`src/rtl/mem_bus_if_pkg.sv`:
```
// Shared encodings for the M-stage memory bus interface and the downstream load extender.
// Holds access sizes, load-extend ops, the FSM state type and the alignment rule.
package mem_bus_if_pkg;

    localparam logic [1:0] SZ_WORD = 2'd0;
    localparam logic [1:0] SZ_HALF = 2'd1;
    localparam logic [1:0] SZ_BYTE = 2'd2;
    localparam logic [1:0] SZ_RSVD = 2'd3;  // decodes as a word access

    localparam logic [2:0] LDOP_LW  = 3'd0;
    localparam logic [2:0] LDOP_LBU = 3'd1;
    localparam logic [2:0] LDOP_LB  = 3'd2;
    localparam logic [2:0] LDOP_LHU = 3'd3;
    localparam logic [2:0] LDOP_LH  = 3'd4;

    typedef enum logic [1:0] {
        ST_IDLE = 2'd0,
        ST_BUS  = 2'd1,
        ST_RESP = 2'd2
    } state_e;

    function automatic logic is_aligned(input logic [1:0] size, input logic [1:0] addr_lo);
        logic ok;
        case (size)
            SZ_HALF: ok = ~addr_lo[0];
            SZ_BYTE: ok = 1'b1;
            default: ok = (addr_lo == 2'b00);
        endcase
        return ok;
    endfunction

endpackage

```
`src/rtl/mem_bus_if_if.sv`:
```
// Request, bus and response signals of the memory bus interface.
// The block sits on the slave modport; the pipeline/bus environment on the master modport.
interface mem_bus_if_if;
    logic        req_valid;
    logic        req_we;
    logic [31:0] req_addr;
    logic [1:0]  req_size;
    logic [31:0] req_wdata;
    logic [2:0]  req_ldop;
    logic        stall;
    logic        bus_req;
    logic        bus_we;
    logic [31:0] bus_addr;
    logic [3:0]  bus_byteen;
    logic [31:0] bus_wdata;
    logic        bus_ack;
    logic [31:0] bus_rdata;
    logic        resp_valid;
    logic [31:0] resp_word;
    logic [1:0]  resp_a;
    logic [2:0]  resp_op;
    logic        exc_adel;
    logic        exc_ades;
    logic        exc_bus;

    // Handshake: a request is taken only in IDLE when req_valid is high and the address is
    // aligned; bus_req stays high until the single-cycle bus_ack pulse (or the timeout cycle);
    // resp_valid and exc_* are one-cycle pulses with no back-pressure.
    modport slave (
        input  req_valid, req_we, req_addr, req_size, req_wdata, req_ldop, bus_ack, bus_rdata,
        output stall, bus_req, bus_we, bus_addr, bus_byteen, bus_wdata,
               resp_valid, resp_word, resp_a, resp_op, exc_adel, exc_ades, exc_bus
    );

    modport master (
        output req_valid, req_we, req_addr, req_size, req_wdata, req_ldop, bus_ack, bus_rdata,
        input  stall, bus_req, bus_we, bus_addr, bus_byteen, bus_wdata,
               resp_valid, resp_word, resp_a, resp_op, exc_adel, exc_ades, exc_bus
    );
endinterface

```
`src/rtl/mem_lane_gen.sv`:
```
// Store lane generation: byte enables and lane-replicated write data from size and addr[1:0].
// Reserved size 3 falls into the word branch.
module mem_lane_gen
    import mem_bus_if_pkg::*;
(
    input  logic [1:0]  i_size,
    input  logic [1:0]  i_addr_lo,
    input  logic [31:0] i_wdata,
    output logic [3:0]  o_byteen,
    output logic [31:0] o_wdata
);

    always_comb begin
        o_byteen = 4'b1111;
        o_wdata  = i_wdata;
        case (i_size)
            SZ_HALF: begin
                o_byteen = i_addr_lo[1] ? 4'b1100 : 4'b0011;
                o_wdata  = {2{i_wdata[15:0]}};
            end
            SZ_BYTE: begin
                o_byteen = 4'b0001 << i_addr_lo;
                o_wdata  = {4{i_wdata[7:0]}};
            end
            default: begin
                o_byteen = 4'b1111;
                o_wdata  = i_wdata;
            end
        endcase
    end

endmodule

```
`src/rtl/mem_bus_if.sv`:
```
// M-stage memory bus interface: accepts one aligned load/store, runs it on the bus with a
// bounded wait, and hands the raw read word to the load extender.
module mem_bus_if
    import mem_bus_if_pkg::*;
#(
    parameter int TIMEOUT_CYC = 16
) (
    input  logic        clk,
    input  logic        reset,
    mem_bus_if_if.slave bif,
    output state_e      o_dbg_state
);

    localparam int CW = (TIMEOUT_CYC > 2) ? $clog2(TIMEOUT_CYC) : 1;
    localparam logic [CW-1:0] WAIT_LAST = CW'(TIMEOUT_CYC - 1);

    state_e        r_state;
    logic [CW-1:0] r_wait;
    logic          r_we;
    logic [31:0]   r_addr;
    logic [1:0]    r_size;
    logic [31:0]   r_wdata;
    logic [2:0]    r_ldop;
    logic [31:0]   r_resp_word;

    logic          w_aligned;
    logic          w_accept;
    logic          w_misalign;
    logic          w_timeout;
    logic          w_bus_act;
    logic [3:0]    w_byteen;
    logic [31:0]   w_wdata;

    assign w_aligned  = is_aligned(bif.req_size, bif.req_addr[1:0]);
    assign w_accept   = (r_state == ST_IDLE) && bif.req_valid && w_aligned;
    assign w_misalign = (r_state == ST_IDLE) && bif.req_valid && !w_aligned;
    // An ack in the last allowed cycle beats the timeout.
    assign w_timeout  = (r_state == ST_BUS) && !bif.bus_ack && (r_wait == WAIT_LAST);
    assign w_bus_act  = (r_state == ST_BUS) && !w_timeout;

    always_ff @(posedge clk) begin
        if (reset) begin
            r_state     <= ST_IDLE;
            r_wait      <= '0;
            r_we        <= 1'b0;
            r_addr      <= '0;
            r_size      <= SZ_WORD;
            r_wdata     <= '0;
            r_ldop      <= LDOP_LW;
            r_resp_word <= '0;
        end else begin
            case (r_state)
                ST_IDLE: begin
                    if (w_accept) begin
                        r_we    <= bif.req_we;
                        r_addr  <= bif.req_addr;
                        r_size  <= bif.req_size;
                        r_wdata <= bif.req_wdata;
                        r_ldop  <= bif.req_ldop;
                        r_wait  <= '0;
                        r_state <= ST_BUS;
                    end
                end
                ST_BUS: begin
                    if (bif.bus_ack) begin
                        r_resp_word <= bif.bus_rdata;
                        r_state     <= ST_RESP;
                    end else if (w_timeout) begin
                        r_state <= ST_IDLE;
                    end else begin
                        r_wait <= r_wait + CW'(1);
                    end
                end
                ST_RESP: r_state <= ST_IDLE;
                default: r_state <= ST_IDLE;
            endcase
        end
    end

    mem_lane_gen u_lane (
        .i_size    (r_size),
        .i_addr_lo (r_addr[1:0]),
        .i_wdata   (r_wdata),
        .o_byteen  (w_byteen),
        .o_wdata   (w_wdata)
    );

    assign bif.stall      = w_accept || w_bus_act;
    assign bif.bus_req    = w_bus_act;
    assign bif.bus_we     = w_bus_act && r_we;
    assign bif.bus_addr   = w_bus_act ? {r_addr[31:2], 2'b00} : 32'h0;
    assign bif.bus_byteen = (w_bus_act && r_we) ? w_byteen : 4'b0000;
    assign bif.bus_wdata  = w_bus_act ? w_wdata : 32'h0;
    assign bif.resp_valid = (r_state == ST_RESP);
    assign bif.resp_word  = r_resp_word;
    assign bif.resp_a     = r_addr[1:0];
    assign bif.resp_op    = r_ldop;
    assign bif.exc_adel   = w_misalign && !bif.req_we;
    assign bif.exc_ades   = w_misalign && bif.req_we;
    assign bif.exc_bus    = w_timeout;
    assign o_dbg_state    = r_state;

endmodule
```
`src/flat_wrapper.sv`:
```
// flat-port wrapper written by rule: the top's interface ports become plain ports
module mem_bus_if_flat import mem_bus_if_pkg::*;
#(
    parameter int TIMEOUT_CYC = 16
)
  (clk, reset, o_dbg_state, bif_req_valid, bif_req_we, bif_req_addr, bif_req_size, bif_req_wdata, bif_req_ldop, bif_bus_ack, bif_bus_rdata, bif_stall, bif_bus_req, bif_bus_we, bif_bus_addr, bif_bus_byteen, bif_bus_wdata, bif_resp_valid, bif_resp_word, bif_resp_a, bif_resp_op, bif_exc_adel, bif_exc_ades, bif_exc_bus);
  mem_bus_if_if bif_i ();
  input  logic clk;
  input  logic reset;
  output state_e o_dbg_state;
  input wire logic [$bits(bif_i.req_valid)-1:0] bif_req_valid;
  input wire logic [$bits(bif_i.req_we)-1:0] bif_req_we;
  input wire logic [$bits(bif_i.req_addr)-1:0] bif_req_addr;
  input wire logic [$bits(bif_i.req_size)-1:0] bif_req_size;
  input wire logic [$bits(bif_i.req_wdata)-1:0] bif_req_wdata;
  input wire logic [$bits(bif_i.req_ldop)-1:0] bif_req_ldop;
  input wire logic [$bits(bif_i.bus_ack)-1:0] bif_bus_ack;
  input wire logic [$bits(bif_i.bus_rdata)-1:0] bif_bus_rdata;
  output wire logic [$bits(bif_i.stall)-1:0] bif_stall;
  output wire logic [$bits(bif_i.bus_req)-1:0] bif_bus_req;
  output wire logic [$bits(bif_i.bus_we)-1:0] bif_bus_we;
  output wire logic [$bits(bif_i.bus_addr)-1:0] bif_bus_addr;
  output wire logic [$bits(bif_i.bus_byteen)-1:0] bif_bus_byteen;
  output wire logic [$bits(bif_i.bus_wdata)-1:0] bif_bus_wdata;
  output wire logic [$bits(bif_i.resp_valid)-1:0] bif_resp_valid;
  output wire logic [$bits(bif_i.resp_word)-1:0] bif_resp_word;
  output wire logic [$bits(bif_i.resp_a)-1:0] bif_resp_a;
  output wire logic [$bits(bif_i.resp_op)-1:0] bif_resp_op;
  output wire logic [$bits(bif_i.exc_adel)-1:0] bif_exc_adel;
  output wire logic [$bits(bif_i.exc_ades)-1:0] bif_exc_ades;
  output wire logic [$bits(bif_i.exc_bus)-1:0] bif_exc_bus;
  assign bif_i.req_valid = bif_req_valid;
  assign bif_i.req_we = bif_req_we;
  assign bif_i.req_addr = bif_req_addr;
  assign bif_i.req_size = bif_req_size;
  assign bif_i.req_wdata = bif_req_wdata;
  assign bif_i.req_ldop = bif_req_ldop;
  assign bif_i.bus_ack = bif_bus_ack;
  assign bif_i.bus_rdata = bif_bus_rdata;
  assign bif_stall = bif_i.stall;
  assign bif_bus_req = bif_i.bus_req;
  assign bif_bus_we = bif_i.bus_we;
  assign bif_bus_addr = bif_i.bus_addr;
  assign bif_bus_byteen = bif_i.bus_byteen;
  assign bif_bus_wdata = bif_i.bus_wdata;
  assign bif_resp_valid = bif_i.resp_valid;
  assign bif_resp_word = bif_i.resp_word;
  assign bif_resp_a = bif_i.resp_a;
  assign bif_resp_op = bif_i.resp_op;
  assign bif_exc_adel = bif_i.exc_adel;
  assign bif_exc_ades = bif_i.exc_ades;
  assign bif_exc_bus = bif_i.exc_bus;
  mem_bus_if #(.TIMEOUT_CYC(TIMEOUT_CYC)) u_core (.clk(clk), .reset(reset), .bif(bif_i), .o_dbg_state(o_dbg_state));
endmodule
```
`config.mk`:
```
export PLATFORM = ihp-sg13g2
export DESIGN_NAME = mem_bus_if_flat
export DESIGN_NICKNAME = d
export VERILOG_FILES = /design/src/rtl/mem_bus_if_pkg.sv /design/src/rtl/mem_bus_if_if.sv /design/src/rtl/mem_lane_gen.sv /design/src/rtl/mem_bus_if.sv /design/src/flat_wrapper.sv
export SDC_FILE = /design/constraint.sdc
export NUM_CORES = 1
export LEC_CHECK = 0
export BUFFER_PORTS_ARGS = -buffer_cell sg13g2_buf_2
export CAP_MARGIN = 40
export CORE_UTILIZATION = 48
export CTS_CLUSTER_SIZE = 6
export DETAILED_ROUTE_END_ITERATION = 16
export GPL_ROUTABILITY_DRIVEN = 0
export HOLD_SLACK_MARGIN = 0.02
export PLACE_DENSITY = 0.79
export SYNTH_ARGS = -nofsm -noshare
export SYNTH_HDL_FRONTEND = slang
export SYNTH_SLANG_ARGS = --single-unit
```
`constraint.sdc`:
```
create_clock -name clk -period 1 [get_ports clk]
set_input_delay 0.2 -clock clk [delete_from_list [all_inputs] [get_ports clk]]
set_output_delay 0.2 -clock clk [all_outputs]
set_load 0.02 [all_outputs]
```
### Word level (Yosys, flattened, before mapping)

Index checks and enable logic that the tools add are counted.

| storage, ports and cells | value |
|---|---|
| register bits | 108 |
| logic and storage cells | 58 |
| output and inout port bits | 114 |
| input port bits | 106 |

| operators by class | value |
|---|---|
| eq/ne operators | 11 |
| bitwise operators | 1 |
| multiplexer cells | 15 |
| reduce and logical (&&, ||, !) cells | 21 |
| shift operators | 1 |
| $add $sub $neg | 1 |

Operators with widths:

| cell | number |
|---|---|
| $mux W32 | 2 |
| $pmux W32 S2 | 1 |
| $mux W4 | 5 |
| $pmux W4 S2 | 2 |
| $logic_and A1 B1 Y1 | 9 |
| $eq A2 B1 Y1 const B | 3 |
| $eq A2 B2 Y1 const B | 3 |
| $mux W2 | 3 |
| $reduce_and A2 Y1 | 3 |
| $add A4 B1 Y4 const B | 1 |
| $eq A4 B4 Y1 const B | 1 |
| $logic_not A1 Y1 | 4 |
| $logic_not A2 Y1 | 2 |
| $ne A2 B2 Y1 const B | 2 |
| $pmux W2 S2 | 1 |
| $reduce_and A4 Y1 | 1 |
| $shl A1 B2 Y4 const A | 1 |
| $ne A3 B2 Y1 const B | 1 |
| $ne A2 B1 Y1 const B | 1 |
| $pmux W1 S2 | 1 |
| $reduce_bool A2 Y1 | 1 |
| $logic_or A1 B1 Y1 | 1 |
| $not A1 Y1 | 1 |

### Longest topological paths before layout

| logic depth | value |
|---|---|
| word-level depth | 7 |
| gate-level depth with buffers | 8 |
| depth with buffers taken out | 5 |

### Modules after synthesis

A second synthesis with hierarchy kept.

| second synthesis, totals | value |
|---|---|
| cell total of the unflattened synthesis | 646 |
| area, all modules | 11,363.4 µm² |

Modules (own cells, without submodules):

| module | area each (µm²) | instances | cells each | sequential area each (µm²) |
|---|---|---|---|---|
| mem_bus_if | 10,389.2 | 1 | 581 | 5,290.8 |
| mem_lane_gen | 974.2 | 1 | 65 | 0.0 |

### Worst setup path after synthesis

No wires, ideal clock.

| timing | value |
|---|---|
| path kind | register to output |
| start | register u_core.r_state[0], in the netlist u_core.o_dbg_state[0] |
| end | output port bif_bus_wdata[26] |
| slack | -212 ps |
| arrival time | 1,012 ps |
| data required time | 800 ps |
| buffers on the path | 3 |
| stages on the path, launching flop included | 7 |
| cells stage by stage | dfrbpq_1 > buf_4 > nor2b_2 > o21ai_1 > buf_2 > buf_2 > nor3_1 |

| between the ends | value |
|---|---|
| word-level cells in the longest chain between the ends | 6 |

RTL lines:

| what | line | source |
|---|---|---|
| start: declaration | mem_bus_if.sv:17 | `state_e r_state;` |
| start signal: assignment | mem_bus_if.sv:43 | `r_state <= ST_IDLE;` |
| start signal: assignment | mem_bus_if.sv:61 | `r_state <= ST_BUS;` |
| start signal: assignment | mem_bus_if.sv:67 | `r_state <= ST_RESP;` |
| $eq A2 B1 Y1 (*) | mem_bus_if.sv:38, mem_bus_if.sv:39 |  |
| $logic_and A1 B1 Y1 (2 in a row) | mem_bus_if.sv:38 | `assign w_timeout = (r_state == ST_BUS) && !bif.bus_ack && (r_wait == WAIT_LAST);` |
| $logic_not A1 Y1 | mem_bus_if.sv:39 | `assign w_bus_act = (r_state == ST_BUS) && !w_timeout;` |
| $logic_and A1 B1 Y1 (*) | mem_bus_if.sv:39 |  |
| $mux W32 (*) | mem_bus_if.sv:93 | `assign bif.bus_wdata = w_bus_act ? w_wdata : 32'h0;` |
| end: declaration | flat_wrapper.sv:24 | `output wire logic [$bits(bif_i.bus_wdata)-1:0] bif_bus_wdata;` |

Mark *: on every way between the ends. The rest lies on a longest branch, timed or not.

### Worst setup path in the final report

| timing | value |
|---|---|
| start | register u_core.r_wait[3] |
| end | output port bif_bus_addr[4] |

| between the ends | value |
|---|---|
| word-level cells in the longest chain between the ends | 5 |

RTL lines:

| what | line | source |
|---|---|---|
| start: declaration | mem_bus_if.sv:18 | `logic [CW-1:0] r_wait;` |
| start signal: assignment | mem_bus_if.sv:71 | `r_wait <= r_wait + CW'(1);` |
| $eq A4 B4 Y1 | mem_bus_if.sv:38 |  |
| $logic_and A1 B1 Y1 | mem_bus_if.sv:38 |  |
| $logic_not A1 Y1 | mem_bus_if.sv:39 |  |
| $logic_and A1 B1 Y1 | mem_bus_if.sv:39 |  |
| $mux W32 | mem_bus_if.sv:91 | `assign bif.bus_addr = w_bus_act ? {r_addr[31:2], 2'b00} : 32'h0;` |
| end: declaration | flat_wrapper.sv:22 | `output wire logic [$bits(bif_i.bus_addr)-1:0] bif_bus_addr;` |

Every way passes these cells.

==> results.py <==
metrics = {
    "run_status": {
        "run_status": "finished with violations",
        "violations": "fanout limit, setup timing",
    },
    "finish": {
        "nFillCells": 917,
        "drive_above_1_share_pct": 40.5,
        "ff_latch_area_sq_mm": 0.00530,
        "num_antenna_cells": 0,
        "nets": 1208,
        "area_growth_pct": 59.3,
        "utilization_pct": 77.4,
        "multi_input_area_sq_mm": 0.00551,
    },
    "hold_path": {
        "hold_class": "input port to register",
    },
    "yosys": {
        "syn-cell-area_sq_mm": 0.0112,
        "ys_ff_latch": 108,
        "yosys.area.top_type": "dfrbpq_1",
        "syn_area_per_cell_sq_um": 16.9,
        "synth_cell_types": 32,
        "ys_warn_count": 1,
        "synth_area_leaders": "dfrbpq_1 (47%), mux2_1 (13%), nor2b_1 (12%), nand2_1 (6.6%), a21oi_1 (4.3%)",
        "yosysTopAreaCellShare_pct": 47.3,
        "yosysSeqAreaShare_pct": 47.3,
        "syn_inst": 663,
    },
    "timing": {
        "min_period_ns": 1.49,
        "hold_viol_final": 0,
        "tns_ns": -38.11,
        "finClkSkew_ns": 0.00348,
        "fmaxAchievable_mhz": 670,
        "timing.final.ws_setup_ns": -0.492,
        "setup_viol": 156,
        "fanout_violations": 1,
        "finalCritPeriodShare_pct": 149,
        "slew_headroom_pct": 91.0,
        "rsz0062_at_grt": "yes",
        "tightest_slew_ns": 0.226,
        "maxSlewViolCount": 0,
    },
    "pwr": {
        "clkPwrFrac_pct": 32.5,
        "combPwrFrac_pct": 14.6,
        "cell_internal_pwr_w": 0.00967,
        "power_leakage_nw": 523,
        "power.density_mw_per_mm2": 659,
        "ir_drop_v": 0.00988,
        "p_switching_w": 0.00206,
        "p_sw_share_pct": 17.5,
        "seqPwrFrac_pct": 52.9,
    },
    "placed_design": {
        "port_buffers": 217,
        "dpl.hpwl_mm": 21.7,
        "preCtsSetupSlack_ns": -0.226,
    },
    "routing": {
        "dr.pass1.iters": 4,
        "wl_metal2_mm": 16.7,
        "drc": 0,
        "avgRoutedWirePerCell_um": 26.1,
        "metal4_length_um": 569,
        "routed_wl_mm": 29.1,
        "ant_nets": 0,
        "vias_per_cell": 5.10,
        "metal3_length_mm": 11.8,
        "vias": 5688,
        "drtIter0Drc": 220,
    },
    "setup_path": {
        "worstPathCellList": "nand4_1, o21ai_1, buf_4, inv_8, buf_16, buf_16, and2_2, buf_8",
        "cp_slowest_cell": "dfrbpq_1",
        "path_common_cell": "buf_16",
        "crit_type": "register to output port",
        "crit_arrival_ns": 1.29,
        "start_kind": "register",
        "cp_slowest_stage_delay_ns": 0.18,
        "required_ns": 0.80,
        "critPathMaxFanout": 8,
        "endpoint_kind": "output port",
    },
    "cts": {
        "cts_buffers": 17,
        "clock_sink_count": 108,
        "cts_buffer_depth": 2,
        "ctsRootBufferMaster": "buf_8",
        "cts_htree_levels": 4,
        "insertion_delay_ns": 0.30,
        "cts_tree": "built",
        "clk_pin_slew_ns": 0.03,
        "hold_buffers": 0,
    },
    "global_route": {
        "grt_pass1_wl_mm": 41.4,
        "antenna_found_initial": 0,
        "grt_usage_pct": 10.3,
        "grt_pass1_vias": 5820,
        "grt_max_degree": 17,
        "grt-ovfl-total": 0,
    },
    "floorplan": {
        "die_area_sq_mm": 0.0352,
        "fp-row-count": 40,
        "start_util_pct": 48.6,
        "tap_cells": 0,
        "core-area_sq_mm": 0.0230,
        "io_pins": 220,
        "die_height_um": 188,
        "die_w_um": 188,
    },
    "flow_run": {
        "maxCapViolCount": 0,
    },
}
==> power by group through the flow <==
| stage | Sequential, W | Combinational [W] | Clock (W) |
|---|---|---|---|
| global placement | 0.00625 | 0.00130 | 0 |
| floorplan | 0.00625 | 0.000832 | 0 |
| finish | 0.00621 | 0.00172 | 0.00381 |
| CTS | 0.00620 | 0.00149 | 0.00388 |
| global route | 0.00622 | 0.00182 | 0.00404 |
| detailed placement | 0.00626 | 0.00132 | 0 |
==> cell type report <==
type | instances | area share (%)
clock buffer | 28 | 4.65
clock inverter | 4 | 0.122
inverter | 9 | 0.428
multi-input combinational | 490 | 30.9
sequential | 108 | 29.8
tie | 110 | 4.48
timing repair buffer | 366 | 29.6
==> synthesized netlist by cell type <==
cell        n
a21oi_1    53
mux2_1     83
a221oi_1    1
nor2b_2     2
nor3_1     11
xor2_1      1
nor2_1     25
inv_4       1
inv_1       7
nand2_1   102
xnor2_1     1
inv_8       1
a22oi_1     1
buf_8       1
dfrbpq_1  108
nand4_1     3
buf_16      8
tielo       1
o21ai_1     9
and3_1      1
nand3_1     3
tiehi       1
and2_1     38
buf_4       5
nor2_2      2
nor2b_1   142
nand2b_1    6
nand2_2     1
buf_2       8
mux2_2      3
nor4_1      2
buf_1      32
==> registers in the layout, summed over array words and instances (netlist names) <==
name,cells
u_core.r_addr,32
u_core.o_dbg_state,2
u_core.bif.resp_op,3
u_core.bif.resp_word,32
u_core.r_size,2
u_core.r_wait,4
u_core.r_we,1
u_core.r_wdata,32
==> path summary, 6_finish.rpt <==
check | startpoint | end | slack (ns) | cells after the start
setup / recovery | u_core.r_wait[3]$_SDFFE_PP0P_ | bif_bus_addr[4] | -0.49 | 8
hold / removal | bif_bus_rdata[23] | u_core.bif.resp_word[23]$_SDFFE_PP0P_ | 0.07 | 3
setup reg to reg | u_core.o_dbg_state[0]$_SDFFE_PP0P_ | u_core.r_addr[31]$_SDFFE_PP0P_ | -0.11 | 8
hold reg to reg | u_core.bif.resp_word[30]$_SDFFE_PP0P_ | u_core.bif.resp_word[30]$_SDFFE_PP0P_ | 0.30 | 2
==> layer usage <==
metal | up-vias | global-route usage [%] | share of wire [%]
Metal3 | 103 | 15.2 | 41
Metal5 | - | 0 | 0.062
Metal1 | 3013 | - | -
Metal4 | 3 | 0 | 2.0
Metal2 | 2569 | 27.6 | 57
==> stage by stage <==
stage / area, sq um / hold slack (ns) / instances / power (W)
final: 17800 / 0.0682 / 1115 / 0.0117
after CTS: 16800 / 0.0500 / 1100 / 0.0116
after global routing: 17800 / 0.0468 / 1115 / 0.0121
after detailed placement: 14800 / 0.291 / 1057 / 0.00757
after floorplan: 12100 / 0.285 / 771 / 0.00708
after global placement: 14800 / 0.283 / 1055 / 0.00755
==> kinds of logic (layout without fill, tap and decap cells) <==
| logic type | after synthesis | after routing | synth area share (%) |
|---|---|---|---|
| simple gates | 338 | 338 | 25.6 |
| flops | 108 | 108 | 47.3 |
| mux | 86 | 86 | 14.0 |
| compound gates | 64 | 64 | 5.26 |
| buf+inv | 63 | 407 | 7.43 |
| other cells | 2 | 110 | 0.130 |
| xor+xnor | 2 | 2 | 0.260 |
==> worst max-delay path, delay by kind of cell (launching register included) <==
kind	cells	cell delay (ns)
and+or+nand+nor	2	0.25
DFF	1	0.18
AOI/OAI and AO/OA	1	0.15
buffers and inverters	5	0.41
==> layout by cell type, fill, tap and decap left out <==
master / n
nor4_2: 1
a21oi_2: 35
nand4_1: 3
nand2b_1: 5
nand2_1: 70
nor2_2: 5
dfrbpq_2: 6
buf_1: 78
inv_8: 2
and2_2: 37
o21ai_1: 9
buf_2: 191
a22oi_1: 1
inv_1: 10
dfrbpq_1: 102
buf_16: 42
nor4_1: 1
tiehi: 108
nor3_2: 8
and2_1: 1
nor3_1: 3
mux2_2: 3
nor2b_1: 140
tielo: 2
buf_4: 6
mux2_1: 83
a21oi_1: 18
nor2b_2: 4
xnor2_1: 1
nor2_1: 22
buf_8: 77
nand2_2: 33
nand2b_2: 1
xor2_1: 1
inv_2: 1
nand3_1: 3
a221oi_1: 1
and3_1: 1
==> what timing repair did <==
action,4_1_cts,5_1_grt
setup endpoints to repair,155,175
setup buffers,23,22
gates resized for setup,77,119
pin swaps,6,31
gates cloned,0,0
Power figures use the tool's default switching activity.
